$ cat src/rtl/fifo_pkg.sv
// fifo_pkg: shared types for the FIFO drain path.
package fifo_pkg;
   localparam int DATA_W = 16;
   typedef struct packed {
      logic [DATA_W-1:0] data;
      logic              last;
   } buf_entry_t;
   typedef enum logic [1:0] {EMPTY = 2'd0, ONE = 2'd1, FULL = 2'd2} buf_state_t;
endpackage

$ cat src/rtl/fifo_stream_drain_skid_buf2.sv
// skid_buf2: two-entry valid/ready buffer; head is always a registered entry.
module skid_buf2
   import fifo_pkg::*;
#(
   parameter int W = 17
) (
   input  logic         clk,
   input  logic         rst_n,
   input  logic         push,
   input  logic [W-1:0] push_data,
   input  logic         pop,
   output logic [1:0]   occ,
   output logic [W-1:0] head
);
   buf_state_t   state_q, state_d;
   logic         hd_q, hd_d;
   logic         tail;
   logic [W-1:0] ent_q [2];
   logic [W-1:0] ent_d [2];
   always_comb begin
      tail = hd_q ^ (state_q == ONE);
      ent_d = ent_q;
      if (push) ent_d[tail] = push_data;
      hd_d = pop ? ~hd_q : hd_q;
      state_d = buf_state_t'(2'(state_q) + 2'(push) - 2'(pop));
   end
   always_ff @(posedge clk or negedge rst_n) begin
      if (!rst_n) begin
         state_q <= EMPTY;
         hd_q <= 1'b0;
         ent_q <= '{default: '0};
      end else begin
         state_q <= state_d;
         hd_q <= hd_d;
         ent_q <= ent_d;
      end
   end
   assign occ = state_q;
   assign head = ent_q[hd_q];
   assert property (@(posedge clk) disable iff (!rst_n) !(push && state_q == FULL));
   assert property (@(posedge clk) disable iff (!rst_n) !(pop && state_q == EMPTY));
endmodule

$ cat src/rtl/fifo_stream_drain.sv
// fifo_stream_drain: issues FIFO reads, absorbs read latency in a skid buffer,
// and presents a valid/ready stream tagged with burst-boundary last.
module fifo_stream_drain
   import fifo_pkg::*;
#(
   parameter int FIFO_WIDTH = 16,
   parameter int BURST_LEN  = 8
) (
   input  logic                  clk,
   input  logic                  rst_n,
   output logic                  fifo_rd_en,
   input  logic [FIFO_WIDTH-1:0] fifo_data_out,
   input  logic                  fifo_empty,
   input  logic                  fifo_underflow,
   output logic                  m_valid,
   input  logic                  m_ready,
   output logic [FIFO_WIDTH-1:0] m_data,
   output logic                  m_last,
   output logic                  err
);
   localparam int CW = BURST_LEN > 1 ? $clog2(BURST_LEN) : 1;
   localparam logic [CW-1:0] CNT_MAX = CW'(BURST_LEN - 1);
   logic            inflight_q, inflight_d;
   logic            err_q, err_d;
   logic [CW-1:0]   cnt_q, cnt_d;
   logic [1:0]      occ, room;
   logic            pop;
   logic [FIFO_WIDTH:0] head;
   // Counting a same-cycle pop as free space keeps full throughput; this makes m_ready -> fifo_rd_en combinational.
   always_comb begin
      pop = m_valid && m_ready;
      room = occ + 2'(inflight_q) - 2'(pop);
      fifo_rd_en = !fifo_empty && room < 2'd2;
      inflight_d = fifo_rd_en;
      cnt_d = !inflight_q ? cnt_q : cnt_q == CNT_MAX ? '0 : cnt_q + 1'b1;
      err_d = err_q || fifo_underflow;
   end
   always_ff @(posedge clk or negedge rst_n) begin
      if (!rst_n) begin
         inflight_q <= 1'b0;
         cnt_q <= '0;
         err_q <= 1'b0;
      end else begin
         inflight_q <= inflight_d;
         cnt_q <= cnt_d;
         err_q <= err_d;
      end
   end
   skid_buf2 #(.W(FIFO_WIDTH + 1)) u_buf (
      .clk       (clk),
      .rst_n     (rst_n),
      .push      (inflight_q),
      .push_data ({fifo_data_out, cnt_q == CNT_MAX}),
      .pop       (pop),
      .occ       (occ),
      .head      (head)
   );
   assign m_valid = occ != 2'd0;
   assign {m_data, m_last} = head;
   assign err = err_q;
   assert property (@(posedge clk) disable iff (!rst_n) 3'(occ) + 3'(inflight_q) <= 3'd2);
   assert property (@(posedge clk) disable iff (!rst_n) !(fifo_rd_en && fifo_empty));
   assert property (@(posedge clk) disable iff (!rst_n)
      m_valid && !m_ready |=> m_valid && $stable(m_data) && $stable(m_last));
   assert property (@(posedge clk) disable iff (!rst_n) !$rose(err_q))
      else $info("err set: FIFO reported underflow");
endmodule

$ cat config.mk
export PLATFORM = ihp-sg13g2
export DESIGN_NAME = fifo_stream_drain
export DESIGN_NICKNAME = d
export VERILOG_FILES = /design/src/rtl/fifo_pkg.sv /design/src/rtl/fifo_stream_drain_skid_buf2.sv /design/src/rtl/fifo_stream_drain.sv
export SDC_FILE = /design/constraint.sdc
export NUM_CORES = 1
export LEC_CHECK = 0
export ABC_AREA = 1
export BUFFER_PORTS_ARGS = -buffer_cell sg13g2_buf_2
export CAP_MARGIN = 30
export CELL_PAD_IN_SITES_DETAIL_PLACEMENT = 1
export CELL_PAD_IN_SITES_GLOBAL_PLACEMENT = 1
export CORE_MARGIN = 20
export CORE_UTILIZATION = 45
export CTS_CLUSTER_DIAMETER = 50
export DETAILED_ROUTE_END_ITERATION = 10
export GPL_ROUTABILITY_DRIVEN = 0
export HOLD_SLACK_MARGIN = 0.12
export PLACE_DENSITY = 0.9
export SYNTH_ARGS = -nofsm -noshare
export SYNTH_HDL_FRONTEND = slang
export SYNTH_SLANG_ARGS = --single-unit
export TNS_END_PERCENT = 50
$ cat constraint.sdc
create_clock -name clk -period 2.7 [get_ports clk]
set_input_delay 0.54 -clock clk [delete_from_list [all_inputs] [get_ports clk]]
set_output_delay 0.54 -clock clk [all_outputs]
set_load 0.05 [all_outputs]
# [After elaboration in Yosys (flattened, before gate mapping)]
# Index checks and enable logic that the tools add are counted.
[word_totals] ff_bits=42 inputBits=21 out_inout_bits=20 wordCells=33
[op_classes] add_sub_neg=3 n_lt_le_gt_ge=4 eq_ne=2 muxes=7 bitwise_logic=4 reduce_logical=6
[op_table] cell="17-bit 2-to-1 mux" n=4
[op_table] cell="34-bit bitwise mux" n=1
[op_table] cell="17-bit demux with 1-bit select" n=1
[op_table] cell="2-bit greater-or-equal comparator, second input constant" n=2
[op_table] cell="1-bit inverter with 2-bit output" n=2
[op_table] cell="3-bit by 1-bit adder with 3-bit output, second input constant" n=1
[op_table] cell="3-bit == test, second input constant" n=1
[op_table] cell="1-bit logical AND" n=3
[op_table] cell="3-bit 2-to-1 mux" n=1
[op_table] cell="2-bit by 1-bit adder with 2-bit output" n=1
[op_table] cell="2-bit by 1-bit == test with 1-bit output, second input constant" n=1
[op_table] cell="2-bit by 1-bit less-than comparator with 1-bit output, second input constant" n=1
[op_table] cell="2-bit less-than comparator, second input constant" n=1
[op_table] cell="2-bit nonzero test" n=1
[op_table] cell="2-bit by 1-bit subtractor with 2-bit output" n=1
[op_table] cell="1-bit zero test" n=1
[op_table] cell="1-bit logical OR" n=1
[op_table] cell="1-bit inverter" n=1
[op_table] cell="1-bit bitwise XOR" n=1

# [Logic depth before layout (Yosys ltp)]
# Gate-level depths: netlist of the first run.
[logic_depth] word_depth=8 ltp_mapped=7 mapped_depth_nobuf=7

# [Modules after synthesis]
# Synthesis of the first run repeated with hierarchy kept, for this count alone.
[unflattened] cells_unflattened=211 area_unflattened_um2=3799.4
[by_module_without_submodules] module="skid_buf2" instances=1 cells_each=184 area_each_um2=3345.8 seq_area_each_um2=1812.6
[by_module_without_submodules] module="fifo_stream_drain" instances=1 cells_each=27 area_each_um2=453.6 seq_area_each_um2=244.9

# [Worst setup path before layout of the first run]
# No wires, ideal clock.
[synth_timing] path_kind="input-to-output" from="input port m_ready" to="output port fifo_rd_en" arrival_ps=1139 required_ps=2160 slack_ps=1021 cell_stages=6 path_buffers=0 cell_sequence="nand3_1 -> nand2_1 -> nand2_1 -> nand2_1 -> nand2_1 -> nor2b_1"
[synth_via] elab_chain_cells=4
[synth_rtl] item="start: declaration" line_no="fifo_stream_drain.sv:16" source="input logic m_ready,"
[synth_rtl] item="1-bit logical AND" line_no="fifo_stream_drain.sv:31" source="pop = m_valid && m_ready;"
[synth_rtl] item="2-bit by 1-bit subtractor with 2-bit output" line_no="fifo_stream_drain.sv:32" source="room = occ + 2'(inflight_q) - 2'(pop);"
[synth_rtl] item="via room[1]" line_no="fifo_stream_drain.sv:26" source="logic [1:0] occ, room;"
[synth_rtl] item="2-bit less-than comparator" line_no="fifo_stream_drain.sv:33" source="fifo_rd_en = !fifo_empty && room < 2'd2;"
[synth_rtl] item="1-bit logical AND" line_no="fifo_stream_drain.sv:33"
[synth_rtl] item="end: declaration" line_no="fifo_stream_drain.sv:11" source="output logic fifo_rd_en,"
# The timed path passes the listed nets, and every way through them passes these cells.

# [Worst setup path in the final report of the first run]
[layout_timing] from="register u_buf.hd_q" to="output port m_data[0]"
[layout_via] elab_chain_cells=4
[layout_rtl] item="start: declaration" line_no="fifo_stream_drain_skid_buf2.sv:16" source="logic hd_q, hd_d;"
[layout_rtl] item="start signal: assignment" line_no="fifo_stream_drain_skid_buf2.sv:30" source="hd_q <= 1'b0;"
[layout_rtl] item="start signal: assignment" line_no="fifo_stream_drain_skid_buf2.sv:34" source="hd_q <= hd_d;"
[layout_rtl] item="1-bit inverter with 2-bit output (not written as such)" line_no="fifo_stream_drain_skid_buf2.sv:39" source="assign head = ent_q[hd_q];"
[layout_rtl] item="17-bit 2-to-1 mux (not written as such) (3 in a row)" line_no="fifo_stream_drain_skid_buf2.sv:39"
[layout_rtl] item="end: declaration" line_no="fifo_stream_drain.sv:17" source="output logic [FIFO_WIDTH-1:0] m_data,"
# Every way passes these cells. The select of a mux whose other input is x is not followed.

==> summary.md, run 1 <==
The flow ran to the end, and the final reports show no timing, DRC or antenna violations. The detail route stage leaves a number of antenna-violating nets equal to 0. The tools report the final worst hold slack as 0.2881 ns. The run gives 0 as the final number of max-transition violations.

For the post-route cell area, the log shows 0.004148 sq mm. The run gives 0.5344 as the final cell utilization of the core. Detailed-routing iteration count for the pre-antenna-repair pass: 4.

STA classifies the critical path endpoint as an output port. The worst setup path is launched from a flop. The wire-length estimate of the detail-placed layout is 4964 microns.

After detailed routing, the number of vias per cell comes to 5.513. The count of cells in the finished layout, fillers not included, comes to 265. The worst hold path belongs to the class reg -> reg.

The critical path contains buffers and inverters numbering 3 combined. The critical path is of the reg -> out type. The number of antenna diodes in the final layout is 0.

For the synthesized net count, the log shows 222. The post-CTS resize count is 0, and the maximum fanout count along the critical path is 7. The via count of the first global-routing pass was 1606; the critical path depth in cells was 4. The number of max-fanout violations in the final report is 0, and the post-synthesis sequential element count is 42. Wires add up to 6507 microns. For this design the top-level I/O count stands at 41. Setup repair after global routing left no endpoint under its margin.

The number of clock buffers added by TritonCTS is 9. The core area was 0.007762 sq mm; the number of maximum-capacitance constraint violations was 0. The initialized floorplan defines 23 standard-cell rows.

For the initial cell density of the core, the log shows 0.4663. The standard cell with the maximum stage delay on the critical path was dfrbpq_1. TritonCTS built the clock tree. The layout net count was 282. Setup violations remaining at the end of the flow were counted as 0.

The actual transition at the worst max-transition pin was 0.3032 ns; the data arrival time at the worst-slack endpoint was 1.22 ns. The number of hold-slack violations in the final timing report was 0; the average wire per cell in the routed design was 24.55 microns. Clock latency on the worst-skew pair, taken at its later pin, is 0.23 ns. For the maximum vdd ir drop, the log shows 5.053 mV.

The clock skew after layout was 0.003245 ns; the fraction of post-synthesis cell area in the top cell type by area was 0.5684. For this run the aggregate overflow at the end of global routing stands at 0. The tools report the maximum number of pins on one net before global-route repair as 9.

dfrbpq_1 takes more of the synthesized area than any other cell. Prior to clock tree synthesis, the placed netlist has a worst setup slack of 0.9789 ns. Number of buffers on the longest clock path: 2. Port buffering added 40 buffers. For this design the ratio of total power to cell area is 665.5 mW/mm^2.

The clock period could shrink to 1.765 ns. The synthesized netlist occupies a cell area of 0.003620 sq mm. The worst max-slew margin expressed relative to the limit was 0.8791. Summing internal, switching and leakage power gives 2.760 mW.

The fraction of layout cells with a size suffix above 1 was 0.2717. The tools report the sequential fraction of the synthesis area as 0.5684. Measured along the x axis, the die boundary spans 129.7 microns. For the cell count after placement, the log shows 250. The placed instances occupy a cell area of 0.003984 sq mm. Timing would allow up to 0.5666 GHz. In the routed design, unresolved DRC markers number 0. The tree built by TritonCTS fans out to 42 sinks.

Number of setup buffers added after CTS: 0. In this run the number of H-tree levels came out at 3. After filler insertion, the fill cell instance count of the layout stands at 533. Ranked by total cell area, the synthesized netlist is headed by dfrbpq_1, mux2_1, nand2_1, nand2_2, nand3_1.

At the worst endpoint, the required time is 2.16 ns. The number of stages on the worst hold path came out at 1. The number of antenna violations at the first check in global routing is 0, and the number of DRC markers in iteration 0 is 69. Compared with the post-synthesis result, the final layout area differs by 14.59%. The number of cells on the worst reg-to-reg path is 8, and the clock-pin slew on the worst setup and hold paths is 0.04 ns. The number of different library cells used by synthesis comes to 19. The count of synthesis-stage warnings from yosys came out at 1. The cell leakage power was 220.4 nW; the wire length of the first global-routing pass was 10270 microns. Summed over all failing endpoints, the final setup total negative slack is 0 ns. The floorplan step defined a die boundary enclosing 0.01682 sq mm. For this floorplan the total number of well-tap instances is 0. The largest delay contributor family on the critical path is buffers and inverters. Number of instances in the synthesized netlist: 201.

A synthesized cell averages 18.01 sq um. The fraction of the cycle the final worst path needs was 0.6537. The run gives 0.05543 as the global-route usage over all layers. In this design, the critical path's most frequently occurring cell is buf_1.

The minimum setup slack in the final design is 0.9351 ns. Traced cell by cell, the critical path runs through buf_1 -> buf_1 -> mux2_1 -> buf_2. The tools report the library cell used as clock root buffer as buf_4. For the total vias in the final route, the log shows 1461.

Hold repair after CTS inserted 0 buffers. For this run, the slowest stage of the critical path takes 0.23 ns. The die is 129.7 microns tall.
-- sequential cells by signal (all words and copies together), names as in the netlist --
name	flops
u_buf.ent_q	34
cnt_q	3
u_buf.occ	2
err	1
inflight_q	1
u_buf.hd_q	1
-- routing by layer --
| layer | vias up | global-route usage | routed length (microns) |
|---|---|---|---|
| Metal2 | 654 | 0.1616 | 4018 |
| Metal4 | 0 | 0 | 8 |
| Metal1 | 801 | - | - |
| Metal3 | 6 | 0.07246 | 2480 |
| Metal5 | - | 0 | 0 |
-- cell type report --
cell class | instances | area, sq um | area share
timing repair buffer | 60 | 508.0 | 0.1225
clock buffer | 9 | 130.6 | 0.03150
clock inverter | 6 | 32.66 | 0.007874
inverter | 21 | 116.1 | 0.02800
sequential | 42 | 2058 | 0.4961
multi-input combinational | 127 | 1303 | 0.3141
-- cells by family (layout without fill, tap and decap cells) --
group                     count (synthesis)  in the layout  share of synthesized area
DFF                                      42             42                     0.5684
AOI/OAI and AO/OA                        21             21                    0.05263
muxes                                    17             17                    0.08521
buffers and inverters                    32             96                    0.07168
and+or+nand+nor                          85             85                     0.2060
xor gates and xnor gates                  4              4                    0.01604
-- worst paths after layout --
path | endpoint | slack (ns) | start
max | m_data[0] | 0.94 | u_buf.hd_q
min | cnt_q[2] | 0.29 | cnt_q[2]
max reg2reg | u_buf.ent_q[18] | 1.38 | u_buf.occ[0]
min reg2reg | cnt_q[2] | 0.29 | cnt_q[2]
max in group asynchronous | u_buf.ent_q[9] | 1.62 | rst_n
min in group asynchronous | u_buf.occ[1] | 0.54 | rst_n
-- synth_stat cells --
master,count
dfrbpq_1,42
nand2_1,35
nand2_2,22
nand3_1,22
inv_1,20
o21ai_1,18
mux2_1,17
buf_2,5
buf_1,4
a21oi_1,3
nor2b_1,3
xnor2_1,2
xor2_1,2
buf_16,1
buf_8,1
inv_2,1
nand2b_1,1
nor2_1,1
or2_1,1
-- report_power, final --
| group | switching [mW] | internal (mW) |
|---|---|---|
| logic | 0.732 | 0.399 |
| clock network | 0.140 | 0.129 |
| registers | 0.107 | 1.25 |
| total | 0.980 | 1.78 |
-- placed cells by master, fill, tap and decap left out, types with 9 or more instances in the layout --
cell / count
dfrbpq_1: 42
nand3_1: 22
nand2_1: 35
buf_2: 40
nand2_2: 22
mux2_1: 17
inv_1: 26
buf_4: 9
buf_1: 20
o21ai_1: 18
-- worst reg2reg max path: cells and delay by family, from the launching register on --
kind,cells,stage delay (ns)
AOI/OAI and AO/OA,1,0.14
buffers and inverters,3,0.48
DFF,1,0.22
and+or+nand+nor,4,0.38
No activity file was read; power rests on OpenSTA's default activity.
==> inputs of run 2 (changes only) <==
--- a/config.mk
+++ b/config.mk
@@ -11,12 +11,12 @@
 export CELL_PAD_IN_SITES_DETAIL_PLACEMENT = 1
 export CELL_PAD_IN_SITES_GLOBAL_PLACEMENT = 1
 export CORE_MARGIN = 20
-export CORE_UTILIZATION = 45
+export CORE_UTILIZATION = 40
 export CTS_CLUSTER_DIAMETER = 50
 export DETAILED_ROUTE_END_ITERATION = 10
 export GPL_ROUTABILITY_DRIVEN = 0
 export HOLD_SLACK_MARGIN = 0.12
-export PLACE_DENSITY = 0.9
+export PLACE_DENSITY = 0.85
 export SYNTH_ARGS = -nofsm -noshare
 export SYNTH_HDL_FRONTEND = slang
 export SYNTH_SLANG_ARGS = --single-unit
==> constraint.sdc (replaced) <==
create_clock -name clk -period 1.6 [get_ports clk]
set_input_delay 0.32 -clock clk [delete_from_list [all_inputs] [get_ports clk]]
set_output_delay 0.32 -clock clk [all_outputs]
set_load 0.05 [all_outputs]
==> run 2 against run 1 <==
Compared with the run above:
- setup slack got worse by 0.72 ns
- design area rose by 0.39%
- final cell count grew 0.75%
- sequential power rose by 70%
- utilization is 4.9 points lower
- first-iteration DRC count rose by 38%
- sequential cell count stayed put
- critical endpoint is now m_data[7]
- largest power group unchanged
==> summary.md, run 2 (same netlist as run 1, synthesis figures left out) <==
The run gives 252 (was 250) as the cell count after placement. The category of the worst setup path launch point was a flop (unchanged). The tools report the launching point of the worst reg2reg path as u_buf.occ[0] (unchanged). The tools report the critical register-to-register path endpoint as u_buf.ent_q[31] (was u_buf.ent_q[18]). Maximum fanout count along the critical path: 7 (unchanged).

I/O pin count: 41 (unchanged). The tools report the wire length of the first global-routing pass as 10470 microns (was 10270 microns). The number of flip-flops in the largest register works out to 34 (unchanged).

Total number of H-tree levels: 3 (unchanged). The remaining number of nets flagged by the antenna check after routing was 0 (unchanged); the total negative slack was 0 ns (unchanged). The minimum setup slack among reg-to-reg paths was 0.45 ns (was 1.38 ns); the width of the chip was 135.1 microns (was 129.7 microns). The type of the worst setup path is reg -> out (unchanged).

The run gives 0 (unchanged) as the final antenna diode count. Capturing element type of the critical path: an output port (unchanged). The end of the worst hold path was err (was cnt_q[2]).

Power density over the cells: 1120 mW/mm^2 (was 665.5 mW/mm^2). The number of max-fanout violations in the final report is 0 (unchanged). The time the final worst path needs with I/O delays and setup was 1.381 ns; the routed length on Metal3 was 2565 microns (was 2480 microns). Type of the most critical hold path: in -> reg (was reg -> reg). The number of vias per cell is 5.423 (was 5.513), and the signed area change from the synthesized netlist to the final layout is 15.04% (was 14.59%). Post-CTS resize count: 0 (unchanged).

The library cell used as clock root buffer is buf_4 (unchanged). TritonCTS built the clock tree. The insertion delay to the later sink of the worst-skew pair came out at 0.23 ns (about the same). Overall die area: 0.01826 sq mm (was 0.01682 sq mm). The total Metal4 wirelength after detailed routing was 40 microns (was 8 microns). The fraction of layout cells with a size suffix above 1 works out to 0.2734 (was 0.2717). The tools report the remaining global-route overflow as 0 (unchanged).

The actual transition at the worst max-transition pin is 0.2414 ns (was 0.3032 ns). For the maximum number of pins on one net before global-route repair, the log shows 9 (unchanged). The logs give 272.5 nW (was 220.4 nW) for the cell leakage power and 267 (was 265) for the final cell count without fillers.

The total vias in the final route is 1448 (was 1461). The final routed DRC violation total was 0 (unchanged). Number of antenna violations at the first check in global routing: 0 (unchanged).

The count of hold buffers inserted by post-cts repair is 0 (unchanged). The count of standard-cell rows is 24 (was 23), and the core area is 0.008578 sq mm (was 0.007762 sq mm). The required time of the critical path was 1.28 ns (was 2.16 ns); the number of buffers on the longest clock path was 2 (unchanged).

The aggregate routed wire length is 6599 microns (was 6507 microns), and the number of hold-slack violations in the final timing report is 0 (unchanged). Length of routed wiring on Metal2: 3993 microns (was 4018 microns). The clock buffer count from CTS is 9 (unchanged), and the number of setup violations in the final report is 0 (unchanged). Commonest cells after routing, fill and taps aside: dfrbpq_1, buf_2, nand2_1 (unchanged). The number of stages on the worst hold path was 2 (was 1); the fraction of the cycle the final worst path needs was 0.8634.

The run gives 0.05424 (was 0.05543) as the global-route usage over all layers. The clock-pin slew on the worst setup and hold paths works out to 0.04 ns (about the same). For the clock skew after layout, the log shows 0.006390 ns (was 0.003245 ns). The average wire per cell in the routed design is 24.72 microns (was 24.55 microns). The run gives 0 (unchanged) as the final number of max-transition violations. The origin of the worst min-delay path was fifo_underflow (was cnt_q[2]). The via count of the first global-routing pass was 1625 (was 1606); the data arrival time at the worst-slack endpoint was 1.06 ns (was 1.22 ns). The number of setup buffers added after CTS is 0 (unchanged), and the maximum clock frequency is 0.7239 GHz. The tools report the HPWL after detailed placement as 5229 microns (was 4964 microns). The number of cells on the worst reg-to-reg path is 7 (was 8).

The register with the highest flop count is u_buf.ent_q (unchanged). The die span in y was 135.1 microns (was 129.7 microns). The detailed-routing iteration count for the pre-antenna-repair pass was 4 (unchanged); the number of input and output port buffers inserted was 40 (unchanged). The maximum vdd ir drop was 7.562 mV (was 5.053 mV); the worst max-slew margin expressed relative to the limit was 0.9037 (was 0.8791).

Layout net count: 284 (was 282). The total number of tap cells came out at 0 (unchanged). Setup repair after global routing left no endpoint under its margin.

The number of DRC markers in iteration 0 is 95 (was 69), and the total of fill cells in the finished design is 589 (was 533). The initial cell density of the core came out at 0.4220 (was 0.4663). The flow ran to the end, and the final reports show no timing, DRC or antenna violations. The commonest non-fill, non-tap cell in the layout is dfrbpq_1 (unchanged). The number of maximum-capacitance constraint violations came out at 0 (unchanged). For the TritonCTS sink count, the log shows 42 (unchanged).
==> run 2: metal layers <==
metal   vias up  share of wire  track usage
Metal5        -              0            0
Metal4        0         0.0061            0
Metal3        9           0.39      0.07513
Metal2      634           0.61       0.1516
Metal1      805              -            -
==> run 2: where the power goes <==
part	internal, mW	switching (mW)	total (mW)
logic	0.678	1.22	1.90
clock network	0.218	0.241	0.459
registers	2.11	0.194	2.31
==> run 2: final cells by class <==
cell class	count	area (sq um)	share of cell area
flip-flops and latches	42	2058	0.4941
multi-input cells	127	1303	0.3129
repair buffers	62	524.4	0.1259
clock buffers	9	130.6	0.03137
inverters	21	116.1	0.02789
clock inverters	6	32.66	0.007843
==> run 2: metrics by stage <==
step                      power, mW  instance area [sq um]    util  worst slack (ns)  hold WS (ns)
after floorplan               3.758                   3620       -            0.3607        0.2606
after global placement        4.191                   4001  0.4664            0.3670        0.2717
after detailed placement      4.259                   4001  0.4664            0.3247        0.2802
after CTS                     4.726                   4164  0.4854            0.1783        0.2436
after global routing          4.946                   4164  0.4854            0.1153        0.2333
final                         4.665                   4164  0.4854            0.2186        0.2568
==> run 2: critical path: stages (launching register included) <==
cell and delay (ns):
dfrbpq_1 0.27, buf_1 0.22, mux2_1 0.21, buf_2 0.14
==> run 2: worst max path at each step <==
stage                     slack, ns  startpoint         end  cells after the start
after floorplan                0.36     m_ready  fifo_rd_en                      6
after global placement         0.37     m_ready  fifo_rd_en                      8
after detailed placement       0.32     m_ready  fifo_rd_en                      8
after CTS                      0.18  u_buf.hd_q   m_data[2]                      3
after global routing           0.12  u_buf.hd_q   m_data[2]                      3
final                          0.22  u_buf.hd_q   m_data[7]                      3
==> inputs of run 3 (changes only) <==
--- a/config.mk
+++ b/config.mk
@@ -11,12 +11,12 @@
 export CELL_PAD_IN_SITES_DETAIL_PLACEMENT = 1
 export CELL_PAD_IN_SITES_GLOBAL_PLACEMENT = 1
 export CORE_MARGIN = 20
-export CORE_UTILIZATION = 40
+export CORE_UTILIZATION = 44
 export CTS_CLUSTER_DIAMETER = 50
 export DETAILED_ROUTE_END_ITERATION = 10
 export GPL_ROUTABILITY_DRIVEN = 0
 export HOLD_SLACK_MARGIN = 0.12
-export PLACE_DENSITY = 0.85
+export PLACE_DENSITY = 0.89
 export SYNTH_ARGS = -nofsm -noshare
 export SYNTH_HDL_FRONTEND = slang
 export SYNTH_SLANG_ARGS = --single-unit
==> constraint.sdc (replaced) <==
create_clock -name clk -period 1.3 [get_ports clk]
set_input_delay 0.26 -clock clk [delete_from_list [all_inputs] [get_ports clk]]
set_output_delay 0.26 -clock clk [all_outputs]
set_load 0.05 [all_outputs]
==> run 3 against run 2 <==
Compared with the run above:
- design area rose by 2.9%
- clock-buffer cell count did not move
- setup slack worse by 0.14 ns
- sequential cell count unchanged
- first-iteration DRC count decreased by 49%
- sequential share of layout area is 1.3 points lower
- final cell count rose by 3.4%
- register-to-register slack worse by 0.26 ns
- largest power group unchanged
==> summary.md, run 3 (same netlist as run 1, synthesis figures left out) <==
The flow ran to the end, and the final reports show no timing, DRC or antenna violations. The power density over the cells was 1372 mW/mm^2 (was 1120 mW/mm^2). Static timing analysis puts the maximum clock frequency at 0.8194 GHz. Capturing element type of the critical path: an output port (unchanged). Maximum fanout count along the critical path: 4 (was 7). For the total number of H-tree levels, the log shows 3 (unchanged).

The via count of the first global-routing pass came out at 1663 (was 1625). Commonest non-fill, non-tap cell in the layout: buf_2 (was dfrbpq_1). The run gives 219.1 nW (was 272.5 nW) as the cell leakage power. Subtracting the final worst setup slack from the clock period gives 1.220 ns.

The data arrival time at the worst-slack endpoint is 0.96 ns (was 1.06 ns). The initial cell density of the core was 0.4614 (was 0.4220); the combinational share of power was 0.417 (was 0.407). The required time of the critical path is 1.04 ns (was 1.28 ns). Type of the worst setup path: reg -> out (unchanged).

The switching fraction of total power is 0.3550 (was 0.3549), and the width of the chip is 130.7 microns (was 135.1 microns). For the remaining global-route overflow, the log shows 0 (unchanged). The number of vias per cell was 5.540 (was 5.423); the actual transition at the worst max-transition pin was 0.2314 ns (was 0.2414 ns).

The final cell utilization of the core is 0.5460 (was 0.4854), and the average wire per cell in the routed design is 24.70 microns (was 24.72 microns). The logs give 48 (was 95) for the number of DRC markers in iteration 0 and 0 (unchanged) for the remaining number of nets flagged by the antenna check after routing. The aggregate routed wire length was 6818 microns (was 6599 microns); the overall die area was 0.01708 sq mm (was 0.01826 sq mm). The register with the highest flop count was u_buf.ent_q (unchanged). The total vias in the final route is 1529 (was 1448), and the number of antenna violations at the first check in global routing is 0 (unchanged).

For the clock buffer count from CTS, the log shows 9 (unchanged). Commonest cells after routing, fill and taps aside: buf_2, dfrbpq_1, nand2_1 (was dfrbpq_1, buf_2, nand2_1). The number of hold-slack violations in the final timing report is 0 (unchanged). The logs give 0.004322 ns (was 0.006390 ns) for the clock skew after layout and 41 (unchanged) for the I/O pin count.

The count of standard-cell rows was 23 (was 24); the number of buffers on the longest clock path was 2 (unchanged). Number of cells on the worst reg-to-reg path: 7 (unchanged). The register share of total power was 0.486 (was 0.495). The clock-pin slew on the worst setup and hold paths was 0.05 ns (was 0.04 ns). The logs give 0.23 ns (about the same) for the insertion delay to the later sink of the worst-skew pair and 0 (unchanged) for the number of setup violations in the final report.

Critical register-to-register path endpoint: u_buf.ent_q[9] (was u_buf.ent_q[31]). TritonCTS built the clock tree. The total number of tap cells came out at 0 (unchanged).

The type of the most critical hold path was in -> reg (unchanged). For the switching power of the nets, the log shows 2.086 mW (was 1.655 mW). The final antenna diode count is 0 (unchanged). Number of flip-flops in the largest register: 34 (unchanged). The die span in y is 130.7 microns (was 135.1 microns), and the clock network fraction of total power is 0.096 (was 0.098). The tools report the number of max-fanout violations in the final report as 0 (unchanged). The fraction of layout cells with a size suffix above 1 is 0.2971 (was 0.2734). The core area was 0.007845 sq mm (was 0.008578 sq mm). The cell-internal power was 3.790 mW (was 3.009 mW); the minimum setup slack among reg-to-reg paths was 0.19 ns (was 0.45 ns).

The tools report the endpoint of the worst setup timing path as fifo_rd_en (was m_data[7]). TritonCTS sink count: 42 (unchanged). For the maximum vdd ir drop, the log shows 10.58 mV (was 7.562 mV). The global-route usage over all layers is 0.05710 (was 0.05424), and the post-layout total power is 5.876 mW (was 4.665 mW). The tools report the launching point of the worst reg2reg path as u_buf.occ[0] (unchanged). The logs give 0 (unchanged) for the final routed DRC violation total and 10730 microns (was 10470 microns) for the wire length of the first global-routing pass.

The layout net count is 293 (was 284). The run gives 5252 microns (was 5229 microns) as the HPWL after detailed placement. The detailed-routing iteration count for the pre-antenna-repair pass is 4 (unchanged), and the worst max-slew margin expressed relative to the limit is 0.9077 (was 0.9037).

The number of maximum-capacitance constraint violations was 0 (unchanged); the number of input and output port buffers inserted was 40 (unchanged). The run gives 9 (unchanged) as the maximum number of pins on one net before global-route repair. The run gives 0 (unchanged) as the final number of max-transition violations. The fraction of the cycle the final worst path needs is 0.9388, and the signed area change from the synthesized netlist to the final layout is 18.35% (was 15.04%). The launching element of the worst setup path is u_buf.occ[0] (was u_buf.hd_q). For the final worst hold slack, the log shows 0.2026 ns (was 0.2568 ns). The category of the worst setup path launch point was a flop (unchanged). The library cell used as clock root buffer is buf_4 (unchanged).
==> run 3: cell type report <==
| type | instances | area, sq um |
|---|---|---|
| Fill cell | 539 | 3562 |
| Sequential cell | 42 | 2061 |
| Multi-Input combinational cell | 127 | 1319 |
| Timing Repair Buffer | 71 | 620.5 |
| Clock buffer | 9 | 130.6 |
| Inverter | 21 | 119.8 |
| Clock inverter | 6 | 32.66 |
==> run 3: through the flow <==
stage	std cells	TNS, ns	instance area [sq um]	setup slack [ns]
after floorplan	201	0	3620	0.1807
after global placement	257	0	4042	0.1898
after detailed placement	257	0	4042	0.1270
after CTS	272	0	4237	0.02582
after global routing	276	-0.01880	4284	-0.01880
final	276	0	4284	0.07961
==> run 3: how the worst min path moves through the flow <==
stage                startpoint               to  cells after the start
3_3_place_gp           cnt_q[2]         cnt_q[2]                      1
2_1_floorplan          cnt_q[2]         cnt_q[2]                      1
5_1_grt          fifo_underflow              err                      2
6_report       fifo_data_out[0]   u_buf.ent_q[1]                      3
3_5_place_dp    u_buf.ent_q[17]  u_buf.ent_q[17]                      2
4_1_cts          fifo_underflow              err                      2
==> run 3: what timing repair did <==
action                                  4_1_cts  5_1_grt
setup buffers                                 0        4
endpoints found under the hold margin         0        0
endpoints found under the setup margin       13        1
hold buffers                                  0        0
pin swaps                                     0        0
gates resized for setup                       6        5
==> run 3: power by group through the flow <==
stage	sequential (mW)	clock, mW	combinational, mW
after CTS	2.86	0.575	2.45
final	2.86	0.566	2.45
after detailed placement	2.87	0	2.41
after global placement	2.85	0	2.33
after global routing	2.90	0.617	2.68
after floorplan	2.79	0	1.84
==> run 3: routing by layer <==
layer / global-route usage / up-vias / wire (microns)
Metal1: - / 821 / -
Metal2: 0.1558 / 706 / 4058
Metal3: 0.08217 / 2 / 2757
Metal4: 0 / 0 / 2
Metal5: 0 / - / 0
==> run 3: worst max-delay path, stage by stage (launching register included) <==
cell and delay (ns):
dfrbpq_2 0.20, inv_4 0.04, nand3_1 0.09, nand2_2 0.07
nand2_1 0.05, nand2_1 0.05, nand2_2 0.06, nor2b_2 0.08
buf_8 0.10
